### src/rtl/im_arbiter.sv
// im_arbiter: round-robin fetch/loader arbiter for a burst-read, single-write instruction memory
module im_arbiter #(
  parameter int DATA_W     = 32,
  parameter int ADDR_W     = 12,
  parameter int WAIT_STATE = 2,
  parameter int BURST_LEN  = 16,
  parameter int TIMEOUT    = 8
) (
  input  logic              clock,
  input  logic              reset,
  input  logic              f_req,
  input  logic [ADDR_W-1:0] f_addr,
  output logic              f_grant,
  input  logic              l_req,
  input  logic              l_we,
  input  logic [ADDR_W-1:0] l_addr,
  input  logic [DATA_W-1:0] l_wdata,
  output logic              l_grant,
  output logic              rd_valid_f,
  output logic              rd_valid_l,
  output logic [DATA_W-1:0] rd_data,
  output logic [3:0]        rd_beat,
  output logic              done_f,
  output logic              done_l,
  output logic              err,
  output logic              busy,
  output logic              IM_enable,
  output logic              IM_read,
  output logic              IM_write,
  output logic [ADDR_W-1:0] IM_address,
  output logic [DATA_W-1:0] IM_in,
  input  logic [DATA_W-1:0] IM_out,
  input  logic              IM_ready
);
  localparam int CW = $clog2(TIMEOUT + WAIT_STATE + 2);
  localparam logic [ADDR_W-1:0] LINE_MASK = ~ADDR_W'(6'h3f);
  typedef enum logic [2:0] {IDLE, ISSUE, WAIT_R, BURST, WAIT_W} state_t;
  state_t state;
  logic prio_f, own_f, pick_f, rd_sel, last_beat;
  logic [CW-1:0] cnt;
  logic [3:0] beat;
  logic [ADDR_W-1:0] sel_addr;
  assign pick_f    = f_req & (~l_req | prio_f);
  assign rd_sel    = pick_f | ~l_we;
  assign sel_addr  = pick_f ? f_addr : l_addr;
  assign last_beat = beat == 4'(BURST_LEN - 1);
  // cnt holds the number of cycles elapsed since the ISSUE cycle
  always_ff @(posedge clock) begin
    if (!reset) begin
      state      <= IDLE;
      prio_f     <= 1'b0;
      own_f      <= 1'b0;
      cnt        <= '0;
      beat       <= '0;
      f_grant    <= 1'b0;
      l_grant    <= 1'b0;
      rd_valid_f <= 1'b0;
      rd_valid_l <= 1'b0;
      rd_data    <= '0;
      rd_beat    <= '0;
      done_f     <= 1'b0;
      done_l     <= 1'b0;
      err        <= 1'b0;
      busy       <= 1'b0;
      IM_enable  <= 1'b0;
      IM_read    <= 1'b0;
      IM_write   <= 1'b0;
      IM_address <= '0;
      IM_in      <= '0;
    end else begin
      f_grant    <= 1'b0;
      l_grant    <= 1'b0;
      rd_valid_f <= 1'b0;
      rd_valid_l <= 1'b0;
      done_f     <= 1'b0;
      done_l     <= 1'b0;
      err        <= 1'b0;
      IM_enable  <= 1'b0;
      IM_read    <= 1'b0;
      IM_write   <= 1'b0;
      IM_address <= '0;
      IM_in      <= '0;
      cnt        <= cnt + 1'b1;
      case (state)
        IDLE: if (!IM_ready && (f_req || l_req)) begin
          state      <= ISSUE;
          busy       <= 1'b1;
          own_f      <= pick_f;
          prio_f     <= ~pick_f;
          f_grant    <= pick_f;
          l_grant    <= ~pick_f;
          IM_enable  <= 1'b1;
          IM_read    <= rd_sel;
          IM_write   <= ~rd_sel;
          IM_address <= rd_sel ? sel_addr & LINE_MASK : sel_addr;
          IM_in      <= pick_f ? '0 : l_wdata;
        end
        ISSUE: begin
          state <= IM_write ? WAIT_W : WAIT_R;
          cnt   <= CW'(1);
          beat  <= '0;
        end
        WAIT_R, BURST: if (IM_ready) begin
          rd_data    <= IM_out;
          rd_beat    <= beat;
          rd_valid_f <= own_f;
          rd_valid_l <= ~own_f;
          beat       <= last_beat ? '0 : beat + 4'd1;
          state      <= last_beat ? IDLE : BURST;
          busy       <= ~last_beat;
          done_f     <= last_beat & own_f;
          done_l     <= last_beat & ~own_f;
        end else if (state == BURST || cnt == CW'(TIMEOUT - 1)) begin
          state  <= IDLE;
          busy   <= 1'b0;
          beat   <= '0;
          done_f <= own_f;
          done_l <= ~own_f;
          err    <= 1'b1;
        end
        WAIT_W: if (cnt >= CW'(WAIT_STATE)) begin
          state  <= IDLE;
          busy   <= 1'b0;
          done_l <= 1'b1;
        end
        default: begin
          state <= IDLE;
          busy  <= 1'b0;
        end
      endcase
    end
  end
endmodule

### config.mk
export PLATFORM = asap7
export DESIGN_NAME = im_arbiter
export DESIGN_NICKNAME = d
export VERILOG_FILES = /design/src/rtl/im_arbiter.sv
export SDC_FILE = /design/constraint.sdc
export NUM_CORES = 1
export LEC_CHECK = 0
export BUFFER_PORTS_ARGS = -buffer_cell BUFx4_ASAP7_75t_R
export CORE_MARGIN = 1
export CORE_UTILIZATION = 52
export CORNER = TC
export CTS_BUF_LIST = BUFx8_ASAP7_75t_R
export DETAILED_ROUTE_END_ITERATION = 8
export GPL_ROUTABILITY_DRIVEN = 0
export PLACE_DENSITY = 0.85
export SYNTH_ARGS = -nofsm -noshare
export SYNTH_HDL_FRONTEND = slang
export SYNTH_SLANG_ARGS = --single-unit
### constraint.sdc
# times in ps, capacitances in fF
create_clock -name clock -period 480 [get_ports clock]
set_input_delay 48 -clock clock [delete_from_list [all_inputs] [get_ports clock]]
set_output_delay 48 -clock clock [all_outputs]
set_load 0.5 [all_outputs]
======== Yosys cells after proc, flatten, opt, wreduce, memory -nomap -nowiden ========
Cells that the tools add are included.
operators by class
  reduce and logical (&&, ||, !) cells .... 20
  bitwise logic cells ..................... 16
  add/subtract/negate cells ............... 2
  order comparisons ....................... 1
  equal/unequal tests ..................... 9
  mux-type cells .......................... 26
operators by type and width
  operator             count
  $mux 3               5
  $mux 1               12
  $mux 12              1
  $mux 4               3
  $pmux 3 s4           1
  $not 1->1            11
  $reduce_and 2->1     5
  $reduce_and 3->1     3
  $add 4x1->4 const B  2
  $pmux 4 s2           1
  $reduce_or 4->1      2
  $eq 3x2->1 const B   2
  $eq 4x3->1 const B   1
  $eq 4x4->1 const B   1
  $ge 4x2->1 const B   1
  $ne 2x2->1 const B   2
  $pmux 1 s4           1
  $reduce_and 4->1     1
  $reduce_or 2->1      2
  $and 1x1->1          3
  $eq 3x1->1 const B   1
  $eq 3x3->1 const B   1
  $logic_not 3->1      1
  $ne 3x3->1 const B   1
  other kinds (8)      10
word-level totals
  register bits after elaboration ......... 104
  output and inout port bits .............. 91
  input port bits ......................... 94
  word-level logic and storage cells ...... 96

======== Longest topological paths before layout ========
Gate-level depths: netlist of run 1.
  depth in word-level cells ............... 5
  gate-level depth with buffers ........... 6
  gate-level depth less buffers ........... 5

======== Worst setup path before layout of run 1 ========
No wires, ideal clock.
  kind .................................... reg-to-reg
  from .................................... reg state[0]
  to ...................................... reg IM_address[10]
  path slack .............................. 226.3 ps
  cell stages (with the launch flop) ...... 7
  setup time .............................. 18.1 ps
  data arrival time ....................... 235.6 ps
  cells stage by stage .................... DFFHQNx1 -> AND3x1 -> OA211x2 -> BUFx3 -> AND3x4 -> BUFx3 -> AO22x2
on the way
  word-level cells in the longest chain between the ends .. 2
RTL lines
  element                     RTL line  text
  start: declaration          38        state_t state;
  start signal: assignment    99        state <= IM_write ? WAIT_W : WAIT_R;
  start signal: assignment    109       state <= last_beat ? IDLE : BURST;
  $logic_not 3->1             84        case (state)
  $reduce_and 3->1 (no line)  -
  end signal: assignment      95        IM_address <= rd_sel ? sel_addr & LINE_MASK : sel_addr;
  end: declaration            30        output logic [ADDR_W-1:0] IM_address,
No other way between the ends.
A chain may end at the register's enable or synchronous reset.

======== Worst setup path in the final report of run 1 ========
  from .................................... reg state[1]
  to ...................................... reg rd_data[17]
on the way
  word-level cells in the longest chain between the ends .. 3
  elaborated cells between the ends (all ways) .. 4
RTL lines
  element                       RTL line  text
  $eq 3x2->1                    84
  $reduce_or 2->1 *             84
  $reduce_and 2->1 (no line) *  -
  end signal: assignment        104       rd_data <= IM_out;
  end: declaration              21        output logic [DATA_W-1:0] rd_data,
Every way passes the cells marked *; elsewhere a longest branch is shown, timed or not.

==> results of run 1 <==
[critical path, cell delays in order (launching register included)]
cell	delay, ps
DFFHQNx1	71
INVx1	25
AND3x1	105
BUFx3	61
OA211x2	35
[per-layer routing]
layer | wire, um | global-route usage [%] | share of wire [%] | up-vias
M7 | 0 | 0 | 0 | -
M6 | 0 | 0 | 0 | 0
M1 | - | - | - | 1615
M3 | 520 | 17.9 | 45 | 271
M5 | 119 | 6.81 | 10 | 0
M4 | 147 | 5.03 | 13 | 120
M2 | 373 | 17.9 | 32 | 1938
[area by class of cell]
cell class,count,area share (%)
clock buffer,11,2.52
clock inverter,5,0.476
inverter,106,6.06
multi-input combinational,186,24.6
sequential,104,39.6
tap,74,2.82
timing repair buffer,179,23.9
[synthesized netlist by cell type]
| cell | instances | area share [%] |
|---|---|---|
| AO221x1 | 1 | 0.26 |
| BUFx6f | 1 | 0.26 |
| OR2x2 | 33 | 5.2 |
| OR3x2 | 1 | 0.18 |
| DFFHQNx1 | 104 | 55 |
| AND3x1 | 9 | 1.4 |
| OAI21x1 | 4 | 0.84 |
| BUFx3 | 4 | 0.63 |
| OA211x2 | 39 | 8.2 |
| NAND2x1 | 6 | 0.95 |
| INVx1 | 106 | 8.4 |
| XNOR2x2 | 1 | 0.29 |
| BUFx2 | 12 | 1.6 |
| AOI21x1 | 2 | 0.42 |
| OR3x1 | 6 | 0.95 |
| NAND3x1 | 1 | 0.29 |
| AND2x4 | 2 | 0.53 |
| AND5x1 | 1 | 0.21 |
| NOR2x1 | 3 | 0.47 |
| AND2x2 | 47 | 7.4 |
| AND4x2 | 1 | 0.21 |
| XOR2x2 | 1 | 0.29 |
| AO22x2 | 6 | 1.6 |
| AO21x1 | 7 | 1.1 |
| AND3x4 | 2 | 0.74 |
| AO32x1 | 2 | 0.42 |
| OA21x2 | 8 | 1.5 |
| BUFx4f | 1 | 0.21 |
| AND4x1 | 3 | 0.55 |
| BUFx5 | 1 | 0.21 |
[cells by family after synthesis]
| kind of cell | Yosys count | share of synthesized area [%] |
|---|---|---|
| DFF | 104 | 54.7 |
| buffers and inverters | 125 | 11.3 |
| AOI/OAI and AO/OA | 69 | 14.3 |
| and+or+nand+nor | 115 | 19.1 |
| xor gates and xnor gates | 2 | 0.579 |
[report_power, final]
group	switching [mW]	internal (mW)	total, mW
clock	0.0856	0.0819	0.167
sequential	0.00611	0.277	0.283
combinational	0.0295	0.0527	0.0822
[through the flow]
step,hold slack (ps),utilization (%)
CTS,18.3,74.7
finish,17.4,74.7
global placement,68.4,72.4
floorplan,54.6,-
detailed placement,68.2,72.4
global route,15.3,74.7
[layout by cell type (no fill, tap or decap), drive strengths merged]
master / netlist / final
BUF: 19 / 190
INV: 106 / 111
DFFHQN: 104 / 104
AND2: 49 / 49
OA211: 39 / 39
OR2: 33 / 33
AND3: 11 / 11
OA21: 8 / 8
AO21: 7 / 7
OR3: 7 / 7
NAND2: 6 / 6
AO22: 6 / 6
OAI21: 4 / 4
AND4: 4 / 4
NOR2: 3 / 3
AOI21: 2 / 2
AO32: 2 / 2
NAND3: 1 / 1
XNOR2: 1 / 1
AND5: 1 / 1
AO221: 1 / 1
XOR2: 1 / 1
[worst max path at each step]
stage                                     end             startpoint  slack, ps  cells after the start
floorplan           IM_address[10]$_SDFF_PN0_  state[0]$_SDFFE_PN0P_        226                      6
global placement     rd_data[24]$_SDFFE_PN0P_  state[1]$_SDFFE_PN0P_        169                      4
detailed placement   rd_data[31]$_SDFFE_PN0P_  state[1]$_SDFFE_PN0P_        162                      4
CTS                  rd_data[19]$_SDFFE_PN0P_  state[1]$_SDFFE_PN0P_        164                      4
global route         rd_data[19]$_SDFFE_PN0P_  state[1]$_SDFFE_PN0P_        149                      4
finish               rd_data[17]$_SDFFE_PN0P_  state[1]$_SDFFE_PN0P_        161                      4
[registers in the layout (all words and copies together) (netlist names), 3 cells and up]
signal      count
IM_in          32
rd_data        32
IM_address     12
beat            4
cnt             4
rd_beat         4
state           3
==> summary.md, run 1 <==
| Metric | Value |
|---|---|
| Status | complete, no violations |
| RSZ-0062 raised after global routing | false |
| Pin count of the biggest net entering global routing | 59 |
| Gr ovfl total | 0 |
| CTS root buf | BUFx8 |
| Final Cycle Share | 66.4% |
| Reg clk slew, reported paths | between 20 and 25 ps |
| Peak fanout along the critical path | 28 |
| Layout Skew | approximately 4.6 ps |
| TritonCTS Buffers | 9 |
| TritonRoute pass-1 iters | 3 |
| Area grow syn2layout | 38.1% |
| Die height | between 10 and 15 um |
| Pleak | 84.8 nW |
| Setup Total Neg Slack | 0 ps |
| Sequential share of the synthesized area | 54.7% |
| Port Buffers | 178 |
| Synth Net Count | 509 |
| Worst Hold End | IM_address[4]$_SDFF_PP0_ |
| Crit. End Element | flip-flop |
| Synth Cell Area | 55.4 sq um |
| Final Max Tran Viols | 0 |
| Row cnt | 37 |
| Worst Path Required | 522 ps |
| Final std cell area, no fill | 76.5 sq um |
| FILL cells | 518 |
| Die W | 12.3 um |
| Post-synthesis average cell area | 0.134 sq um |
| Dpl ws | 162 ps |
| CORE AREA | 102 sq um |
| Boundary pin count | 185 |
| P per Cell Area | 6960 mW/mm^2 |
| Area of the multi-input gates | ~19 sq um |
| Clock Latency Late Sink | 56 ps |
| CTS hold repair buffers | 0 |
| Power, Total | 532 uW |
| WL/cell | 1.74 um |
| Die area | 152 sq um |
| Sequential cell area | 30.3 sq um |
| DR vias | 3944 |
| #FFs+latches synth | around 100 |
| R2R Setup Slk | 161 ps |
| Hold_sp | l_addr[4] |
| Worst-Margin Slew | roughly 230 ps |
| Worst Setup Path Type | flip-flop to flip-flop |
| Post-DP HPWL | 914 um |
| Vias/cell | 5.93 |
| ANT nets after route | 0 |
| Max IR drop VDD | 0.00298 V |
| Worst r2r src | state[1]$_SDFFE_PN0P_ |
| R2R Path End | rd_data[17]$_SDFFE_PN0P_ |
| Fin cells | between 600 and 700 |
| Post-synthesis instance total | ~420 |
| Starting Density | 54.1% |
| R2R depth | 4 |
| Hold Path Stages | 2 |
| First-pass GRT wire length | about 1.8 mm |
| Slew HR | 26.7% |
| Yosys cell types | 30 |
| Total clock sinks | 104 |
| CTS max path bufs | 2 |
| Initial drt markers | 72 |
| Cell area after placement | about 74 sq um |
| Nets | 680 |
| Post-cts sizing count | 0 |
| Fin. Hold Viols | 0 |
| Setup bufs post-CTS | 0 |
| Diodes inserted | 0 |
| Fin crit period | 319 ps |
| Post-Route WL | between 1 and 1.5 mm |
| # setup viols final | 0 |
| Max cap viols | 0 |
| Share of cells above drive strength 1 | 56.9% |
| Number of global-route vias before repair | 3975 |
| Residual DRC | 0 |
| CTS tree | built |
| Placed cells | around 650 |
| Yosys warns | 1 |
| Max H-tree Level | 3 |
| Min-Delay Path Class | input pin to flip-flop |
| Critical Path AT | 361 ps |
| Setup ws final | 161 ps |
| GRT Util Overall | 9.55% |
| FMAX | around 3100 MHz |
| CP Launch Type | flip-flop |
Note: power is estimated with default switching activity, not from simulation.
==> run 2: changes to the inputs <==
--- a/config.mk
+++ b/config.mk
@@ -5,14 +5,15 @@
 export SDC_FILE = /design/constraint.sdc
 export NUM_CORES = 1
 export LEC_CHECK = 0
+export ABC_AREA = 1
 export BUFFER_PORTS_ARGS = -buffer_cell BUFx4_ASAP7_75t_R
 export CORE_MARGIN = 1
-export CORE_UTILIZATION = 52
+export CORE_UTILIZATION = 46
 export CORNER = TC
 export CTS_BUF_LIST = BUFx8_ASAP7_75t_R
 export DETAILED_ROUTE_END_ITERATION = 8
 export GPL_ROUTABILITY_DRIVEN = 0
-export PLACE_DENSITY = 0.85
+export PLACE_DENSITY = 0.79
 export SYNTH_ARGS = -nofsm -noshare
 export SYNTH_HDL_FRONTEND = slang
 export SYNTH_SLANG_ARGS = --single-unit
==> constraint.sdc (replaced) <==
# times in ps, capacitances in fF
create_clock -name clock -period 270 [get_ports clock]
set_input_delay 27 -clock clock [delete_from_list [all_inputs] [get_ports clock]]
set_output_delay 27 -clock clock [all_outputs]
set_load 0.5 [all_outputs]
==> run 2 against run 1 <==
Against the previous run:
- total power rose by 110%
- critical endpoint is now IM_address[7]$_SDFF_PN0_
- via count rose by 15%
- sequential share of layout area fell by 4.4 points
- die area rose by 16%
- non-clock buffer count rose by 79
- largest power group unchanged
- global-route usage fell by 0.40 points
- critical path depth rose by 4
- hold slack got worse by 16 ps
==> summary.md, run 2 <==
| Metric | Value |
|---|---|
| Gr ovfl total | 0 (unchanged) |
| Worst Path Required | 321 ps (-201 ps) |
| Async SR Flop Fraction | 0% (unchanged) |
| Port Buffers | 184 (+3.4%) |
| Slowest CP cell | DFFHQNx1 |
| CORE AREA | 124 sq um (+21%) |
| Area grow syn2layout | 47.3% |
| Setup bufs post-CTS | 0 (unchanged) |
| Post-cts sizing count | 0 (unchanged) |
| Nets | 791 (+16%) |
| Area share of the largest cell type after synthesis | 52.0% (-2.7 points) |
| Fin. Hold Viols | 0 (unchanged) |
| Share of cells above drive strength 1 | 54.1% (-2.7 points) |
| Top post-synthesis cells by area | DFFHQNx1, OA21x2, INVx1 |
| CTS root buf | BUFx8 |
| FILL cells | 568 (+9.7%) |
| Residual DRC | 0 (unchanged) |
| FMAX | 3930 MHz (+25%) |
| CP cell instances | NAND2x1, NOR2x1, NAND2x2, NOR2x2, NAND2x2, INVx2, AO22x2, BUFx2 |
| Reg clk slew, reported paths | 19 ps (-3 ps) |
| RSZ-0062 raised after global routing | false |
| Post-DP HPWL | 995 um (+8.8%) |
| TritonRoute pass-1 iters | 3 (unchanged) |
| Setup Total Neg Slack | 0 ps (unchanged) |
| DR vias | 4519 (+15%) |
| Most common cell on crit path | NAND2x2 |
| GR Util M2 | 18.3% (+0.32 points) |
| Final Max Tran Viols | 0 (unchanged) |
| Fin cells | 784 (+18%) |
| Worst-Margin Slew | 97.4 ps (-137 ps) |
| TritonCTS Buffers | 9 (unchanged) |
| # setup viols final | 0 (unchanged) |
| Slew HR | 69.6% (+43 points) |
| Most frequent cells in the layout | BUFx4, INVx1, DFFHQNx1 |
| Vias/cell | 5.76 (-2.8%) |
| Status | complete, no violations |
| ANT nets after route | 0 (unchanged) |
| CTS tree | built |
| Post-Route WL | 1.30 mm (+12%) |
| Diodes inserted | 0 (unchanged) |
| Post-synthesis instance total | 448 (+8.0%) |
| Peak fanout along the critical path | 7 (-75%) |
| Final std cell area, no fill | 85.9 sq um (+12%) |
| Power, Total | 1.11 mW (+110%) |
| P per Cell Area | 12900 mW/mm^2 (+86%) |
| Die area | 176 sq um (+16%) |
| Row cnt | 41 (+11%) |
| Min-Delay Path Class | input pin to flip-flop |
| Initial drt markers | 67 (-6.9%) |
| Number of global-route vias before repair | 4430 (+11%) |
| CTS max path bufs | 2 (unchanged) |
| Max H-tree Level | 3 (unchanged) |
| Top post-synthesis cells by count | INVx1, DFFHQNx1, OA21x2, AND3x1, NAND2x1 |
| Pleak | 91.8 nW (+8.1%) |
| Final Cycle Share | 94.2% (+28 points) |
| Pin count of the biggest net entering global routing | 41 (-31%) |
| DR WL M4 | 196 um (+33%) |
| Die W | 13.3 um (+7.6%) |
| Boundary pin count | 185 (unchanged) |
| Total clock sinks | 104 (unchanged) |
| Main flop type after synthesis | DFFHQNx1 |
| Placed cells | 703 (+8.3%) |
| Fin crit period | 254 ps (-64.6 ps) |
| #FFs+latches synth | 104 (unchanged) |
| GR Layer Usage M3 | 16.6% (-1.2 points) |
| GRT busiest layer | M2 |
| First-pass GRT wire length | 2.08 mm (+13%) |
| GRT Util Overall | 9.15% (-0.40 points) |
| Hold_sp | IM_out[30] |
| Layout Skew | 3.40 ps (-1.16 ps) |
| Synth Cell Area | 58.3 sq um (+5.3%) |
| Critical Path AT | 305 ps (-56 ps) |
| CP Launch Type | flip-flop |
| Starting Density | 46.9% (-7.1 points) |
| Worst r2r src | state[0]$_SDFFE_PN0P_ |
| Post-synthesis average cell area | 0.130 sq um (-2.5%) |
| Sequential share of the synthesized area | 52.0% (-2.7 points) |
| Cell area after placement | 78.9 sq um (+6.3%) |
| Worst Setup Path Type | flip-flop to flip-flop |
| Worst path max stage delay | 70 ps (-36 ps) |
| WL/cell | 1.66 um (-4.8%) |
| Leading cell type in the layout, fill and taps excluded | BUFx4 |
| Yosys cell types | 26 (-13%) |
| CP Launch Point | state[0]$_SDFFE_PN0P_ |
| M2 wire length | 460 um (+23%) |
| Clock Latency Late Sink | 55 ps (about the same) |
| Synth Net Count | 542 (+6.5%) |
| Largest area contributor in the netlist | DFFHQNx1 |
| Crit. End Element | flip-flop |
| M3 wire length | 571 um (+9.8%) |
| Yosys warns | 1 (unchanged) |
| Die height | 13.3 um (+7.6%) |
| Max cap viols | 0 (unchanged) |
| GRT M4 Usage | 6.68% (+1.7 points) |
| Max IR drop VDD | 0.00965 V (+220%) |
| Biggest regs | IM_in x32, rd_data x32, IM_address x12 |
| Count leader, synth | INVx1 |
run 2: cell count changes after synthesis, moves of 4 or more:
cell,delta
AND2x2,-40
AND2x4,+4
AND3x1,+27
AOI21x1,+9
BUFx2,+5
INVx1,+6
INVx2,+4
NAND2x1,+16
NAND3x1,+4
NOR2x1,+10
OA211x2,-38
OA21x2,+66
OR2x2,-32
run 2: what timing repair did:
| item | 4_1_cts | 5_1_grt |
|---|---|---|
| hold buffers | 44 | 21 |
| endpoints found under the hold margin | 38 | 21 |
| endpoints found under the setup margin | 0 | 0 |
run 2: cell families (layout without fill, tap and decap cells):
family          count (synthesis)  in the layout  share of synthesized area (%)
xor+xnor                        1              1                          0.275
buf+inv                       136            390                           11.5
compound gates                106            106                           19.2
simple gates                  101            101                           17.1
flops                         104            104                           52.0
run 2: final timing paths:
kind / cells past startpoint / slack, ps / to
worst max-delay path: 8 / 16 / IM_address[7]$_SDFF_PN0_
worst max register to register: 8 / 16 / IM_address[7]$_SDFF_PN0_
worst min register to register: 2 / 62 / prio_f$_SDFFE_PN0P_
worst min-delay path: 2 / 2 / rd_data[30]$_SDFFE_PN0P_
run 2: stage by stage:
stage          hold WS, ps  setup slack, ps  util (%)
4_1_cts              0.248             17.1      67.9
3_3_place_gp          54.4             28.0      63.5
5_1_grt             0.0491             5.95      69.1
6_report              1.88             15.7      69.1
2_1_floorplan         29.6             34.5         -
3_5_place_dp          54.7             22.9      63.5
run 2: per-layer routing:
metal	vias to the layer above	share of wire, %
M2	2230	35
M3	337	44
M6	0	0
M1	1871	-
M7	-	0
M4	81	15
M5	0	5.7
run 2: layout make-up:
cell class	instances	area [sq um]	area share [%]
Sequential cell	104	30.3	35.3
Timing Repair Buffer	258	24.5	28.5
Multi-Input combinational cell	208	21.3	24.8
Inverter	116	5.13	5.97
Tap cell	82	2.39	2.78
Clock buffer	11	1.92	2.24
Clock inverter	5	0.365	0.424
run 2: power by group:
| part | internal (mW) | total, mW | switching, mW |
|---|---|---|---|
| clock | 0.146 | 0.299 | 0.153 |
| combinational | 0.162 | 0.279 | 0.117 |
| sequential | 0.520 | 0.536 | 0.0159 |
| total | 0.827 | 1.11 | 0.286 |
run 2: critical path: cells and delay by family, from the launching register on:
kind | cells | cell delay, ps
DFF | 1 | 70
and+or+nand+nor | 5 | 111
AOI/OAI and AO/OA | 1 | 30
buffers and inverters | 2 | 37
